### src/rtl/exec_pkg.sv
// Shared types and helpers for the Curveball execute stage.
package exec_pkg;

   // Operation select; codes 12..14 are the iterative multiply/divide ops.
   typedef enum logic [3:0] {
      OP_ADD  = 4'd0,
      OP_SUB  = 4'd1,
      OP_AND  = 4'd2,
      OP_OR   = 4'd3,
      OP_XOR  = 4'd4,
      OP_NOR  = 4'd5,
      OP_SLL  = 4'd6,
      OP_SRL  = 4'd7,
      OP_SRA  = 4'd8,
      OP_SLT  = 4'd9,
      OP_SLTU = 4'd10,
      OP_LUI  = 4'd11,
      OP_MUL  = 4'd12,
      OP_DIV  = 4'd13,
      OP_DIVU = 4'd14,
      OP_NOP  = 4'd15
   } op_t;

   // Operand source; the reserved code falls back to the register file.
   typedef enum logic [1:0] {
      FWD_REG   = 2'd0,
      FWD_EXMEM = 2'd1,
      FWD_MEMWB = 2'd2,
      FWD_RSVD  = 2'd3
   } fwd_t;

   // Flag update mode.
   typedef enum logic [1:0] {
      FLAG_HOLD = 2'd0,
      FLAG_EQ   = 2'd1,
      FLAG_LT   = 2'd2,
      FLAG_LTU  = 2'd3
   } flag_t;

   // Multiply/divide sequencer states.
   typedef enum logic [1:0] {
      MD_IDLE = 2'd0,
      MD_BUSY = 2'd1,
      MD_DONE = 2'd2
   } md_state_t;

   // True for operations handled by the iterative unit.
   function automatic logic is_multicycle(input op_t op);
      return (op == OP_MUL) || (op == OP_DIV) || (op == OP_DIVU);
   endfunction

endpackage

### src/rtl/md_unit.sv
// Iterative radix-2 multiply (shift-add) and restoring divide unit.
// One step per cycle for WIDTH cycles; results land in lo/hi registers
// on the final BUSY edge and are held until the next completed operation.
module md_unit
   import exec_pkg::*;
#(
   parameter int WIDTH = 16,
   parameter int CNT_W = $clog2(WIDTH)
) (
   input  logic             clk,
   input  logic             rst,
   input  logic             start,
   input  logic             kill,
   input  op_t              op,
   input  logic [WIDTH-1:0] a,
   input  logic [WIDTH-1:0] b,
   output logic             busy,
   output logic             done,
   output md_state_t        state,
   output logic [WIDTH-1:0] lo,
   output logic [WIDTH-1:0] hi
);

   md_state_t        state_q, state_d;
   logic [CNT_W-1:0] cnt_q;
   op_t              op_q;
   // acc: product high half / partial remainder.
   // sh:  multiplier shifting out / dividend shifting out, quotient shifting in.
   // opnd: multiplicand / divisor magnitude.
   logic [WIDTH-1:0] acc_q, sh_q, opnd_q;
   logic [WIDTH-1:0] dvd_q;
   logic             neg_quo_q, neg_rem_q, div_zero_q;
   logic [WIDTH-1:0] lo_q, hi_q;

   logic [WIDTH-1:0] step_acc, step_sh;
   logic [WIDTH:0]   mul_sum, div_shift, div_trial;
   logic             div_ge;
   logic [WIDTH-1:0] fin_lo, fin_hi;
   logic             a_neg, b_neg;
   logic [WIDTH-1:0] a_mag, b_mag;

   assign busy  = (state_q == MD_BUSY);
   assign done  = (state_q == MD_DONE);
   assign state = state_q;
   assign lo    = lo_q;
   assign hi    = hi_q;

   // Operand magnitudes and signs captured at issue (signed DIV only).
   always_comb begin
      a_neg = (op == OP_DIV) && a[WIDTH-1];
      b_neg = (op == OP_DIV) && b[WIDTH-1];
      a_mag = a_neg ? (~a + 1'b1) : a;
      b_mag = b_neg ? (~b + 1'b1) : b;
   end

   // One radix-2 step of the selected operation plus the final correction.
   always_comb begin
      mul_sum   = {1'b0, acc_q} + (sh_q[0] ? {1'b0, opnd_q} : '0);
      div_shift = {acc_q, sh_q[WIDTH-1]};
      div_trial = div_shift - {1'b0, opnd_q};
      div_ge    = (div_shift >= {1'b0, opnd_q});
      step_acc  = '0;
      step_sh   = '0;
      fin_lo    = '0;
      fin_hi    = '0;
      if (op_q == OP_MUL) begin
         step_acc = mul_sum[WIDTH:1];
         step_sh  = {mul_sum[0], sh_q[WIDTH-1:1]};
         fin_lo   = step_sh;
         fin_hi   = step_acc;
      end else begin
         // Partial remainder stays below the divisor, so WIDTH bits suffice.
         step_acc = div_ge ? div_trial[WIDTH-1:0] : div_shift[WIDTH-1:0];
         step_sh  = {sh_q[WIDTH-2:0], div_ge};
         if (div_zero_q) begin
            fin_lo = '1;
            fin_hi = dvd_q;
         end else begin
            fin_lo = neg_quo_q ? (~step_sh + 1'b1) : step_sh;
            fin_hi = neg_rem_q ? (~step_acc + 1'b1) : step_acc;
         end
      end
   end

   // Next-state logic; kill wins from any state.
   always_comb begin
      state_d = state_q;
      case (state_q)
         MD_IDLE: if (start) state_d = MD_BUSY;
         MD_BUSY: if (cnt_q == '0) state_d = MD_DONE;
         MD_DONE: state_d = MD_IDLE;
         default: state_d = MD_IDLE;
      endcase
      if (kill) state_d = MD_IDLE;
   end

   // State, working registers and result registers.
   always_ff @(posedge clk) begin
      if (!rst) begin
         state_q    <= MD_IDLE;
         cnt_q      <= '0;
         op_q       <= OP_NOP;
         acc_q      <= '0;
         sh_q       <= '0;
         opnd_q     <= '0;
         dvd_q      <= '0;
         neg_quo_q  <= 1'b0;
         neg_rem_q  <= 1'b0;
         div_zero_q <= 1'b0;
         lo_q       <= '0;
         hi_q       <= '0;
      end else begin
         state_q <= state_d;
         if (state_q == MD_IDLE && start && !kill) begin
            op_q       <= op;
            cnt_q      <= CNT_W'(WIDTH - 1);
            acc_q      <= '0;
            dvd_q      <= a;
            neg_quo_q  <= a_neg ^ b_neg;
            neg_rem_q  <= a_neg;
            div_zero_q <= (b == '0);
            if (op == OP_MUL) begin
               sh_q   <= b;
               opnd_q <= a;
            end else begin
               sh_q   <= a_mag;
               opnd_q <= b_mag;
            end
         end else if (state_q == MD_BUSY && !kill) begin
            acc_q <= step_acc;
            sh_q  <= step_sh;
            cnt_q <= cnt_q - 1'b1;
            if (cnt_q == '0) begin
               lo_q <= fin_lo;
               hi_q <= fin_hi;
            end
         end
      end
   end

endmodule

### src/rtl/exec_stage_p.sv
// Execute stage: operand forwarding, single-cycle ALU, condition flag and
// an iterative multiply/divide unit that stalls the pipeline while busy.
module exec_stage_p
   import exec_pkg::*;
#(
   parameter int WIDTH = 16,
   parameter int CNT_W = $clog2(WIDTH)
) (
   input  logic             clk,
   input  logic             rst,
   input  logic             valid,
   input  logic             flush,
   input  op_t              op,
   input  logic [1:0]       fwd_a,
   input  logic [1:0]       fwd_b,
   input  logic [WIDTH-1:0] rs_data,
   input  logic [WIDTH-1:0] rt_data,
   input  logic [WIDTH-1:0] fwd_exmem,
   input  logic [WIDTH-1:0] fwd_memwb,
   input  logic [1:0]       set_flag,
   output logic [WIDTH-1:0] alu_out,
   output logic [WIDTH-1:0] hi_rem,
   output logic             flag,
   output logic             stall,
   output logic [WIDTH-1:0] rs_pass
);

   logic [WIDTH-1:0] opnd_a, opnd_b, alu_res;
   logic [CNT_W-1:0] shamt;
   logic             mc_op, md_start, md_busy, md_done, md_idle, flag_en;
   md_state_t        md_state;
   logic [WIDTH-1:0] md_lo, md_hi;

   assign rs_pass = rs_data;
   assign shamt   = opnd_b[CNT_W-1:0];
   assign mc_op   = is_multicycle(op);
   assign md_idle = (md_state == MD_IDLE);
   // The unit only accepts a start while idle; flush is applied as kill.
   assign md_start = valid && mc_op;
   // Depends only on state, valid, op and flush, never on alu_out.
   assign stall   = rst && !flush && (md_busy || (md_idle && valid && mc_op));
   assign flag_en = valid && !flush && !stall && (flag_t'(set_flag) != FLAG_HOLD);
   assign hi_rem  = md_hi;
   assign alu_out = !rst ? '0 : (md_done ? md_lo : alu_res);

   // Forwarding muxes for both operands.
   always_comb begin
      case (fwd_t'(fwd_a))
         FWD_EXMEM: opnd_a = fwd_exmem;
         FWD_MEMWB: opnd_a = fwd_memwb;
         default:   opnd_a = rs_data;
      endcase
      case (fwd_t'(fwd_b))
         FWD_EXMEM: opnd_b = fwd_exmem;
         FWD_MEMWB: opnd_b = fwd_memwb;
         default:   opnd_b = rt_data;
      endcase
   end

   // Single-cycle ALU; multi-cycle ops produce zero here.
   always_comb begin
      alu_res = '0;
      case (op)
         OP_ADD:  alu_res = opnd_a + opnd_b;
         OP_SUB:  alu_res = opnd_a - opnd_b;
         OP_AND:  alu_res = opnd_a & opnd_b;
         OP_OR:   alu_res = opnd_a | opnd_b;
         OP_XOR:  alu_res = opnd_a ^ opnd_b;
         OP_NOR:  alu_res = ~(opnd_a | opnd_b);
         OP_SLL:  alu_res = opnd_a << shamt;
         OP_SRL:  alu_res = opnd_a >> shamt;
         OP_SRA:  alu_res = WIDTH'($signed(opnd_a) >>> shamt);
         OP_SLT:  alu_res = {{(WIDTH-1){1'b0}}, ($signed(opnd_a) < $signed(opnd_b))};
         OP_SLTU: alu_res = {{(WIDTH-1){1'b0}}, (opnd_a < opnd_b)};
         OP_LUI:  alu_res = opnd_b << (WIDTH / 2);
         default: alu_res = '0;
      endcase
   end

   // Condition flag register.
   always_ff @(posedge clk) begin
      if (!rst) begin
         flag <= 1'b0;
      end else if (flag_en) begin
         case (flag_t'(set_flag))
            FLAG_EQ:  flag <= (opnd_a == opnd_b);
            FLAG_LT:  flag <= ($signed(opnd_a) < $signed(opnd_b));
            FLAG_LTU: flag <= (opnd_a < opnd_b);
            default:  flag <= flag;
         endcase
      end
   end

   md_unit #(
      .WIDTH (WIDTH),
      .CNT_W (CNT_W)
   ) u_md (
      .clk   (clk),
      .rst   (rst),
      .start (md_start),
      .kill  (flush),
      .op    (op),
      .a     (opnd_a),
      .b     (opnd_b),
      .busy  (md_busy),
      .done  (md_done),
      .state (md_state),
      .lo    (md_lo),
      .hi    (md_hi)
   );

endmodule

### config.mk
export PLATFORM = ihp-sg13g2
export DESIGN_NAME = exec_stage_p
export DESIGN_NICKNAME = d
export VERILOG_FILES = /design/src/rtl/exec_pkg.sv /design/src/rtl/md_unit.sv /design/src/rtl/exec_stage_p.sv
export SDC_FILE = /design/constraint.sdc
export NUM_CORES = 1
export LEC_CHECK = 0
export ABC_AREA = 1
export BUFFER_PORTS_ARGS = -buffer_cell sg13g2_buf_2
export CORE_UTILIZATION = 60
export DETAILED_ROUTE_END_ITERATION = 6
export GPL_ROUTABILITY_DRIVEN = 0
export GPL_TIMING_DRIVEN = 0
export HOLD_SLACK_MARGIN = 0.08
export PLACE_DENSITY = 0.81
export SLEW_MARGIN = 30
export SYNTH_ARGS = -nofsm -noshare
export SYNTH_HDL_FRONTEND = slang
export SYNTH_HIERARCHICAL = 1
export SYNTH_SLANG_ARGS = --single-unit
### constraint.sdc
create_clock -name clk -period 7 [get_ports clk]
set_clock_uncertainty 0.1 [all_clocks]
set_input_delay 1.4 -clock clk [delete_from_list [all_inputs] [get_ports clk]]
set_output_delay 1.4 -clock clk [all_outputs]
set_load 0.02 [all_outputs]
After elaboration in Yosys (flattened, before gate mapping) --
Cells that the tools add are included.
Word-level totals: bits in registers 110, bits of input ports 78, output and inout port bits 50, word-level logic and storage cells 123
Operators by class: $add $sub $neg 9, order comparisons 3, equal/unequal tests 27, shift-type cells 3, mux-type cells 27, bitwise gates (word level) 11, reduce and logical (&&, ||, !) cells 30
Operators by type and width (count):
- $mux W16 | 18
- $pmux W16 S12 | 1
- $not A16 Y16 | 5
- $add A16 B1 Y16 const B | 4
- $pmux W16 S2 | 2
- $eq A4 B4 Y1 const B | 8
- $lt A16 B16 Y1 | 2
- $sub A16 B16 Y16 | 2
- $add A16 B16 Y17 | 1
- $ge A17 B16 Y1 | 1
- $add A16 B16 Y16 | 1
- $and A16 B16 Y16 | 1
- $eq A16 B16 Y1 | 1
- $eq A4 B3 Y1 const B | 4
- $logic_not A16 Y1 | 1
- $or A16 B16 Y16 | 1
- $shl A16 B4 Y16 | 1
- $shr A16 B4 Y16 | 1
- $sshr A16 B4 Y16 | 1
- $xor A16 B16 Y16 | 1
- $logic_and A1 B1 Y1 | 13
- $eq A2 B2 Y1 const B | 5
- $eq A2 B1 Y1 const B | 4
- $eq A4 B2 Y1 const B | 2
- 18 further kinds | 29

Logic depth before layout (Yosys ltp) --
Gate-level depths: netlist of the first run.
depth in word-level cells 10, gate-level depth with buffers 35, gate-level depth less buffers 35

Cells and area by module --
Netlist of the first run, hierarchy kept.
By module, submodules not included:
- md_unit | times used 1, cells an instance 1173, area an instance 14400.2 um2, seq. area each 5339.8 um2
- exec_stage_p | times used 1, cells an instance 857, area an instance 7356.3 um2, seq. area each 49.0 um2

Worst setup path after synthesis of the first run --
Ideal clock, no wire load.
kind input -> output, start point input fwd_b[0], end point output alu_out[15], arrival time 3.246 ns, required time 5.500 ns, path slack 2.254 ns, cell stages on the path 30, path buffers 2, path through buf_8 -> xnor2_1 -> nand2_1 -> nand2_1 -> buf_4 -> nand2_2 -> nand2_2 -> nand2_2 -> nand2_2 -> nand2_1 -> nand3_1 -> nand3_1 -> nand2_2 -> nand2_2 -> nand2_2 -> nand2_2 -> nand2_2 -> nand2_2 -> nand2_2 -> nand2_2 -> nand2_2 -> nand2_1 -> nand2_2 -> nand2_2 -> nand2_2 -> nand2_2 -> nand2_2 -> xor2_1 -> nand2_2 -> a21oi_2
On the way: word-level cells in the longest chain between the ends 7, elaborated cells on any way between the ends 15, classes of those cells add/sub (2); eq/ne (2); shift (3); mux (4); bitwise (4)
Ends and longest elaborated chain:
- from (decl) | RTL line exec_stage_p.sv:15 | input logic [1:0] fwd_b,
- $eq A2 B2 Y1 or $eq A2 B1 Y1 (tied branches) | RTL line exec_stage_p.sv:53 | case (fwd_t'(fwd_b))
- $pmux W16 S2 * | RTL line exec_stage_p.sv:53
- parallel branches: the longest is 2 deep, another holds $sub A16 B16 Y16
- $pmux W16 S12 * | RTL line exec_stage_p.sv:63 | case (op)
- $mux W16 * (2 in a row) | RTL line exec_stage_p.sv:44 | assign alu_out = !rst ? '0 : (md_done ? md_lo : alu_res);
- to (decl) | RTL line exec_stage_p.sv:21 | output logic [WIDTH-1:0] alu_out,
Every way passes the cells marked *.

Worst setup path after layout of the first run --
start point input fwd_a[1], end point output alu_out[0]
On the way: elaborated cells on any way between the ends 17, classes of those cells add/sub (2); order compare (2); eq/ne (2); shift (3); mux (4); bitwise (4)
RTL lines:
- from (decl) | RTL line exec_stage_p.sv:14 | input logic [1:0] fwd_a,
- $eq A2 B2 Y1 or $eq A2 B1 Y1 (tied branches) | RTL line exec_stage_p.sv:48 | case (fwd_t'(fwd_a))
- $pmux W16 S2 * | RTL line exec_stage_p.sv:48
- via opnd_a[7] | RTL line exec_stage_p.sv:28 | logic [WIDTH-1:0] opnd_a, opnd_b, alu_res;
- $lt A16 B16 Y1, or another cell as far along | RTL line exec_stage_p.sv:74 | OP_SLTU: alu_res = {{(WIDTH-1){1'b0}}, (opnd_a < opnd_b)};
- $pmux W16 S12 * | RTL line exec_stage_p.sv:63
- $mux W16 * (2 in a row) | RTL line exec_stage_p.sv:44
The timed path passes the listed nets; every way through them passes the cells marked *.

==> out/metrics.csv, run 1 <==
stage,metric,value,unit
cells_and_area,final_nets,2459,
clock_tree,tritoncts,done,
status,violations,max-fanout violations,
sta,fin_setup_tns,0,ps
sta,slew_violations,0,
pwr,power.density,78.6,nW/um^2
critical_path,worst_path_most_repeated_cell,nand2_2,
hold_path,holdCritPathClass,reg2reg,
clock_tree,cts_buffers,17,
logic_synthesis,synth.largest_area_cell,dfrbpq_1,
logic_synthesis,yosys_register_bits,110,
sta,final_hold_viol_count,0,
global_routing,overflow,0,
place,place_inst,2362,
critical_path,critical_path_class,in2out,
sta,grt_setup_unrepaired,no,
cells_and_area,diodes,0,
sta,max_freq,0.175,GHz
global_routing,grt_usage,0.175,
clock_tree,ctsHoldBuffers,0,
sta,setup_ws,1300,ps
floorplan,initial_core_util,0.606,
drt,drtPass1Iterations,5,
cells_and_area,seq_area,5390,sq um
drt,wl_per_cell,28.7,microns
global_routing,grt_pass1_wl,102,mm
drt,metal2_length,29.5,mm
critical_path,critPathBufInv,7,
floorplan,tapcell.inserted,0,
critical_path,crit_path_max_fanout,8,
status,status,"complete, but fails checks",
sta,min_period,5700,ps
logic_synthesis,synthesis.instances,2030,
flow_run,maxCapViolations,0,
place,pre_cts_slack,1460,ps
critical_path,arrival,4200,ps
global_routing,grt_max_degree,17,
critical_path,start_kind,input pin,
critical_path,critical_path_required,5500,ps
global_routing,antenna_found_initial,0,
floorplan,rows,50,
clock_tree,cts_setup_buffers,0,
logic_synthesis,syn-cell-area,21800,sq um
cells_and_area,drive_above_1_share,0.0953,
logic_synthesis,synthTopCellsByArea,"dfrbpq_1 25%, o21ai_1 10%, nand2_1 8.6%",
drt,routed_via_density,6.79,
floorplan,boundaryPins,128,
pwr,total_leakage_power,776,nW
floorplan,die_h,225,microns
clock_tree,root_buffer,buf_8,
place,dp_hpwl,57.9,mm
floorplan,die_w,225,microns
floorplan,die-area,50800,sq um
drt,dr_wl_metal3,28.0,mm
pwr,irDropWorstVdd,1.79,mV
critical_path,setup.worst_path.end_class,output pin,
sta,tightest_slew,573,ps
cells_and_area,area_growth_syn_to_layout,15.6,%
clock_tree,cts_num_sinks,110,
global_routing,grt_pass1_vias,14800,
drt,drt_iter0_drc,1720,
sta,slew_headroom,0.771,
drt,ant_nets,0,
sta,drv_fanout,1,
logic_synthesis,avgSynthCellArea,10.7,sq um
logic_synthesis,yosysSeqAreaShare,0.248,
drt,drc,0,
drt,drt_wl_total,68.4,mm
clock_tree,clk_pin_slew_worst_paths,30,ps
sta,post-route-period-util,0.815,
cells_and_area,finalNonFillerCells,2381,
critical_path,max_stage_delay,270,ps
floorplan,core_area,35900,sq um
clock_tree,clk_latency,310,ps
cells_and_area,final_common_cell,nand2_1,
drt,wl_metal4,10.4,mm
critical_path,path_delay_family,simple AND/OR/NAND/NOR gates,
cells_and_area,nFillCells,1964,
cells_and_area,multiInputGateArea,14000,sq um
logic_synthesis,yosysTopAreaCellShare,0.248,
place,port_buffers,126,
sta,finalSetupViolations,0,
cells_and_area,final_cell_mix,"259 x nand2_1, 256 x inv_1, 250 x o21ai_1",
logic_synthesis,post_synth_num_cell_types,35,
critical_path,worstPathCellList,"buf_2, inv_4, nor2_2, nor2_2, buf_2, buf_1, a221oi_1, inv_1, nor2_1, nor2_1, inv_1, nand2_2, nand2_2, nand2_2, nand2_2, nand2_1, nand2_2, nand2_2, o21ai_1, nor3_1, nor2b_1, a21oi_1, buf_2",
clock_tree,cts-resized-gates,0,
clock_tree,htreeDepth,4,
drt,vias,16200,
critical_path,slowest_stage,a221oi_1,
logic_synthesis,synth-warning-count,4,
clock_tree,clk_path_buf_depth,2,
-- cells by family (layout without fill, tap and decap cells) --
group	count (synthesis)	count (layout)	synth area share
other	2	110	0.000667
buffers and inverters	381	624	0.110
XOR/XNOR	34	34	0.0227
flip-flops	110	110	0.248
AO/OA/AOI/OAI	578	578	0.261
AND/OR/NAND/NOR	925	925	0.358
-- registers in the layout (all words and copies together) (netlist names), 2 cells and up --
| signal | flops |
|---|---|
| u_md/acc_q | 16 |
| u_md/cnt_q | 4 |
| u_md/dvd_q | 16 |
| u_md/hi | 16 |
| u_md/lo | 16 |
| u_md/op_q | 4 |
| u_md/opnd_q | 16 |
| u_md/sh_q | 16 |
| u_md/state | 2 |
-- Yosys cell counts (all sizes together) --
cell / instances
and4: 1
inv: 266
nor2: 252
xor2: 8
nor4: 20
nand2b: 40
dfrbpq: 110
nand2: 304
nand4: 19
and2: 22
buf: 115
or2: 1
a21o: 26
a22oi: 49
nor2b: 63
xnor2: 26
nand3b: 22
o21ai: 250
tiehi: 2
and3: 5
a221oi: 44
nand3: 124
a21oi: 209
nor3: 52
-- final cells by class --
type,instances,area share
Multi-Input combinational cell,1537,0.555
Clock buffer,17,0.0298
Buffer,115,0.0362
Timing Repair Buffer,224,0.0737
Sequential cell,110,0.214
Tie cell,110,0.0317
Inverter,266,0.0589
Clock inverter,2,0.000433
-- power by group --
group	switching, mW	internal, mW
combinational	0.394	0.185
sequential	0.00664	0.864
clock	0.184	0.344
-- final timing paths --
path,startpoint,to,slack [ps],cells past startpoint
worst max-delay path,fwd_a[1],alu_out[0],1300,23
worst min-delay path,u_md/op_q[0],u_md/op_q[0],200,2
worst max register to register,u_md/sh_q[15],u_md/hi[13],2870,31
worst min register to register,u_md/op_q[0],u_md/op_q[0],200,2
-- metal layers --
layer / vias to the layer above / part of all wire / GRT usage
Metal5: - / 0.0075 / 0.00136
Metal4: 70 / 0.15 / 0.0326
Metal3: 1303 / 0.41 / 0.258
Metal2: 7311 / 0.43 / 0.431
Metal1: 7475 / - / -
-- through the flow --
stage	cell area (sq um)	util	total power [mW]	hold slack [ps]
after global routing	25200	0.700	2.05	212
after CTS	25200	0.700	1.96	198
after global placement	23700	0.659	1.40	179
after detailed placement	24400	0.679	1.43	189
after floorplan	22500	-	1.26	169
final	25200	0.700	1.98	198
-- worst register-to-register path: cells and delay by family (launching register included) --
kind            cells  stage delay [ps]
compound gates      4              550
xor+xnor            1              110
buf+inv             4              620
flops               1              270
simple gates       22             2340
No activity file was read; power rests on OpenSTA's default activity.
==> run 2: changes to the inputs <==
CORE_UTILIZATION = 56   (was 60)
PLACE_DENSITY = 0.79   (was 0.81)
clock period = 4.62 ns   (was 7 ns; I/O delays follow)
==> out/metrics.csv, run 2 (synthesis results as in run 1) <==
stage,metric,value,unit
sta,post-route-period-util,0.964,
drt,vias,16000,
floorplan,tapcell.inserted,0,
clock_tree,cts_num_sinks,110,
clock_tree,root_buffer,buf_8,
cells_and_area,diodes,0,
place,port_buffers,126,
sta,drv_fanout,1,
global_routing,grt_usage,0.162,
drt,routed_via_density,6.69,
critical_path,r2r-end,u_md/hi[15],
status,violations,max-fanout violations,
floorplan,die_w,232,microns
critical_path,rrSetupSlack,480,ps
sta,tightest_slew,697,ps
hold_path,holdCritPathClass,reg2reg,
drt,drc,0,
drt,drt_iter0_drc,1583,
critical_path,critical_path_required,3600,ps
global_routing,grt_pass1_vias,14800,
drt,wl_per_cell,28.1,microns
pwr,irDropWorstVdd,5.35,mV
cells_and_area,area_growth_syn_to_layout,16.0,%
clock_tree,clk_latency,310,ps
floorplan,die-area,53900,sq um
sta,min_period,4450,ps
sta,max_freq,0.225,GHz
cells_and_area,final_cell_mix,"259 x nand2_1, 255 x inv_1, 250 x o21ai_1",
place,place_inst,2362,
cells_and_area,final_common_cell,nand2_1,
floorplan,rows,51,
floorplan,boundaryPins,128,
clock_tree,tritoncts,done,
cells_and_area,drive_above_1_share,0.0979,
clock_tree,clk_pin_slew_worst_paths,30,ps
critical_path,start_kind,input pin,
critical_path,setup.worst_path.end_class,output pin,
drt,drtPass1Iterations,7,
critical_path,crit_path_max_fanout,8,
place,dp_hpwl,56.6,mm
global_routing,overflow,0,
clock_tree,cts_buffers,17,
clock_tree,htreeDepth,4,
sta,grt_setup_unrepaired,yes,
sta,finalSetupViolations,0,
drt,ant_nets,0,
global_routing,grt_pass1_wl,101,mm
global_routing,grt_max_degree,17,
sta,slew_violations,0,
sta,slew_headroom,0.722,
hold_path,min_from,u_md/op_q[0],
pwr,power.density,119,nW/um^2
pwr,fin_total_pwr,3.00,mW
cells_and_area,final_nets,2467,
critical_path,timing.rr.start,u_md/sh_q[15],
critical_path,crit_path_start,fwd_a[1],
cells_and_area,finalNonFillerCells,2389,
cells_and_area,finish.utilization,0.665,
drt,drt_wl_total,67.2,mm
sta,fin_setup_tns,0,ps
hold_path,whs_path_depth,2,
status,status,"complete, but fails checks",
clock_tree,clk_path_buf_depth,2,
pwr,total_leakage_power,899,nW
critical_path,critical_path_class,in2out,
clock_tree,ctsHoldBuffers,0,
critical_path,arrival,3430,ps
floorplan,initial_core_util,0.574,
sta,final_hold_viol_count,0,
floorplan,core_area,37900,sq um
floorplan,die_h,232,microns
hold_path,whs_endpoint,u_md/op_q[0],
critical_path,worst-r2r-cell-count,32,
flow_run,maxCapViolations,0,
global_routing,antenna_found_initial,0,
## run 2: cell types whose count changed in the layout (fill, tap and decap cells not counted), sizes merged
cell,before,now
buf,356,364
## run 2: metrics by stage
stage | hold WS, ps | cell area [sq um] | worst slack (ps)
6_report | 197 | 25200 | 167
2_1_floorplan | 169 | 22500 | 826
3_3_place_gp | 182 | 23700 | 307
4_1_cts | 197 | 25200 | 78.3
3_5_place_dp | 187 | 24400 | 90.0
5_1_grt | 204 | 25200 | -7.26
## run 2: routing by layer
metal   track usage  share of wire  wire [microns]  vias up
Metal2        0.396           0.41           27900     7106
Metal1            -              -               -     7491
Metal5            0         0.0054             360        -
Metal3        0.240           0.41           27900     1344
Metal4       0.0316           0.17           11100       45
## run 2: worst max-delay path, cell delays in order
cell,delay (ps)
buf_2,70
inv_4,30
nor2_2,120
nor2_2,110
buf_2,110
buf_1,160
a221oi_1,230
inv_2,170
nor2_1,170
nor2_1,90
inv_2,100
nand2_2,90
nand2_2,40
nand2_2,60
nand2_2,50
nand2_2,70
nand2_2,50
nand2_1,60
nand2_2,60
nand2_2,70
nand2_2,50
nand2_2,70
nand3_1,70
buf_4,120
nand2_1,50
nand3_1,50
a21oi_1,70
buf_2,120
## run 2: worst max-delay path by stage
stage               cells after the start  slack (ps)           to
global placement                       32         310   alu_out[0]
detailed placement                     30          90   alu_out[0]
floorplan                              30         830  alu_out[15]
CTS                                    30          80   alu_out[0]
finish                                 28         170   alu_out[0]
global route                           29          -7   alu_out[0]
## run 2: what timing repair did
item | in CTS | in global routing
resized for setup | 0 | 4
setup endpoints to repair | 0 | 6
setup buffers | 0 | 8
## run 2: power breakdown
| part | internal (mW) | switching [mW] |
|---|---|---|
| Clock | 0.520 | 0.284 |
| Sequential | 1.31 | 0.00983 |
| Combinational | 0.286 | 0.589 |
## run 2: final cells by class
class	instances	area, sq um
repair buffers	232	1930
clock inverters	2	10.9
inverters	266	1480
flip-flops and latches	110	5390
clock buffers	17	749
fillers	2111	12700
plain buffers	115	911
tie cells	110	798
multi-input cells	1537	14000
==> run 3: changes to the inputs <==
ABC_CLOCK_PERIOD_IN_PS = 3900   (was default)
clock period = 3.9 ns   (was 4.62 ns; I/O delays follow)
==> out/metrics.csv, run 3 (synthesis results as in run 1) <==
stage,metric,value,unit
status,status,"complete, but fails checks",
status,violations,"max-fanout violations, negative setup slack",
critical_path,crit_path_start,u_md/sh_q[15],
global_routing,grt_max_degree,17,
pwr,p_seq_frac,0.415,
global_routing,overflow,0,
pwr,fin_total_pwr,3.76,mW
global_routing,grt_pass1_wl,102,mm
cells_and_area,final_nets,2634,
pwr,irDropWorstVdd,5.76,mV
floorplan,die-area,53900,sq um
floorplan,boundaryPins,128,
global_routing,grt_usage,0.163,
place,pre_cts_slack,-342,ps
sta,setup_ws,-32.7,ps
sta,grt_setup_unrepaired,yes,
drt,wl_per_cell,28.3,microns
floorplan,tapcell.inserted,0,
drt,drc,0,
global_routing,use_metal3,0.241,
pwr,cell_internal_pwr,2.63,mW
drt,wl_metal4,13.5,mm
critical_path,critical_path_required,3970,ps
sta,finalHoldWorstSlack,197,ps
clock_tree,htreeDepth,4,
cells_and_area,design_area,27200,sq um
global_routing,metal4_usage,0.0330,
global_routing,antenna_found_initial,0,
sta,slew_violations,0,
critical_path,worst_path_most_repeated_cell,buf_1,
critical_path,rrSetupSlack,-30,ps
drt,drt_iter0_drc,1828,
clock_tree,root_buffer,buf_8,
hold_path,holdCritPathClass,reg2reg,
critical_path,timing.rr.start,u_md/sh_q[15],
cells_and_area,final_common_cell,buf_1,
critical_path,arrival,4010,ps
place,placed_cell_area,24400,sq um
clock_tree,cts_num_sinks,110,
drt,metal2_length,29.5,mm
cells_and_area,drive_above_1_share,0.140,
critical_path,setup.worst_path.end_class,register,
drt,vias,17100,
place,port_buffers,126,
critical_path,slowest_stage,dfrbpq_2,
flow_run,maxCapViolations,0,
cells_and_area,final_cell_mix,"342 x buf_1, 250 x o21ai_1, 234 x nand2_1",
clock_tree,clk_latency,310,ps
pwr,total_leakage_power,818,nW
floorplan,initial_core_util,0.574,
global_routing,metal2_usage,0.398,
sta,max_freq,0.254,GHz
cells_and_area,finalNonFillerCells,2556,
sta,slew_headroom,0.714,
sta,min_period,3930,ps
sta,fin_setup_tns,-98.5,ps
floorplan,die_h,232,microns
pwr,p_sw,1.13,mW
critical_path,crit_path_max_fanout,5,
floorplan,rows,51,
drt,routed_via_density,6.70,
cells_and_area,finish.utilization,0.717,
sta,tightest_slew,716,ps
sta,post-route-period-util,1.01,
cells_and_area,diodes,0,
global_routing,busiest_layer,Metal2,
pwr,netSwitchingFraction,0.301,
pwr,combPwrFrac,0.331,
drt,ant_nets,0,
clock_tree,cts_buffers,17,
cells_and_area,area_growth_syn_to_layout,24.9,%
place,dp_hpwl,56.6,mm
pwr,pwr-share-clk,0.254,
floorplan,core_area,37900,sq um
drt,drt_wl_total,72.4,mm
pwr,power.density,138,nW/um^2
sta,finalSetupViolations,7,
sta,drv_fanout,1,
drt,dr_wl_metal3,29.1,mm
hold_path,min_from,u_md/op_q[0],
place,place_inst,2362,
critical_path,start_kind,register,
critical_path,critical_path_class,reg2reg,
clock_tree,clk_path_buf_depth,2,
drt,drtPass1Iterations,5,
clock_tree,clk_pin_slew_worst_paths,30,ps
global_routing,grt_pass1_vias,14900,
cells_and_area,nFillCells,1935,
critical_path,max_stage_delay,230,ps
sta,final_hold_viol_count,0,
floorplan,die_w,232,microns
clock_tree,tritoncts,done,
-- run 3: final timing paths --
path	endpoint	cells past startpoint
worst max register to register	u_md/sh_q[14]	48
worst max-delay path	u_md/sh_q[14]	48
worst min register to register	u_md/op_q[0]	2
worst min-delay path	u_md/op_q[0]	2
-- run 3: power groups by stage --
stage | Combinational [mW] | Sequential (mW) | Clock (mW)
floorplan | 0.679 | 1.57 | 0
global placement | 0.938 | 1.58 | 0
detailed placement | 0.988 | 1.58 | 0
CTS | 1.03 | 1.56 | 0.970
global route | 1.33 | 1.56 | 1.01
finish | 1.25 | 1.56 | 0.954
-- run 3: critical path: cells and delay by family, from the launching register on --
| family | cells | cell delay, ps |
|---|---|---|
| simple gates | 2 | 130 |
| flops | 1 | 230 |
| buf+inv | 44 | 3190 |
| compound gates | 2 | 170 |
-- run 3: layer usage --
metal | part of all wire | vias up
Metal3 | 0.40 | 1686
Metal1 | - | 7824
Metal4 | 0.19 | 55
Metal5 | 0.0033 | -
Metal2 | 0.41 | 7557
-- run 3: cell type report --
class	count	area, sq um	area share
Tie cell	110	798	0.0294
Multi-Input combinational cell	1537	14300	0.524
Inverter	266	1550	0.0570
Timing Repair Buffer	399	3460	0.127
Clock buffer	17	749	0.0276
Clock inverter	2	10.9	0.000400
Buffer	115	969	0.0356
Sequential cell	110	5390	0.198
-- run 3: repair_timing --
| item | CTS | global route |
|---|---|---|
| setup endpoints to repair | 16 | 26 |
| hold buffers | 0 | 0 |
| pin swaps | 13 | 54 |
| setup buffers | 26 | 154 |
| resized for setup | 30 | 118 |
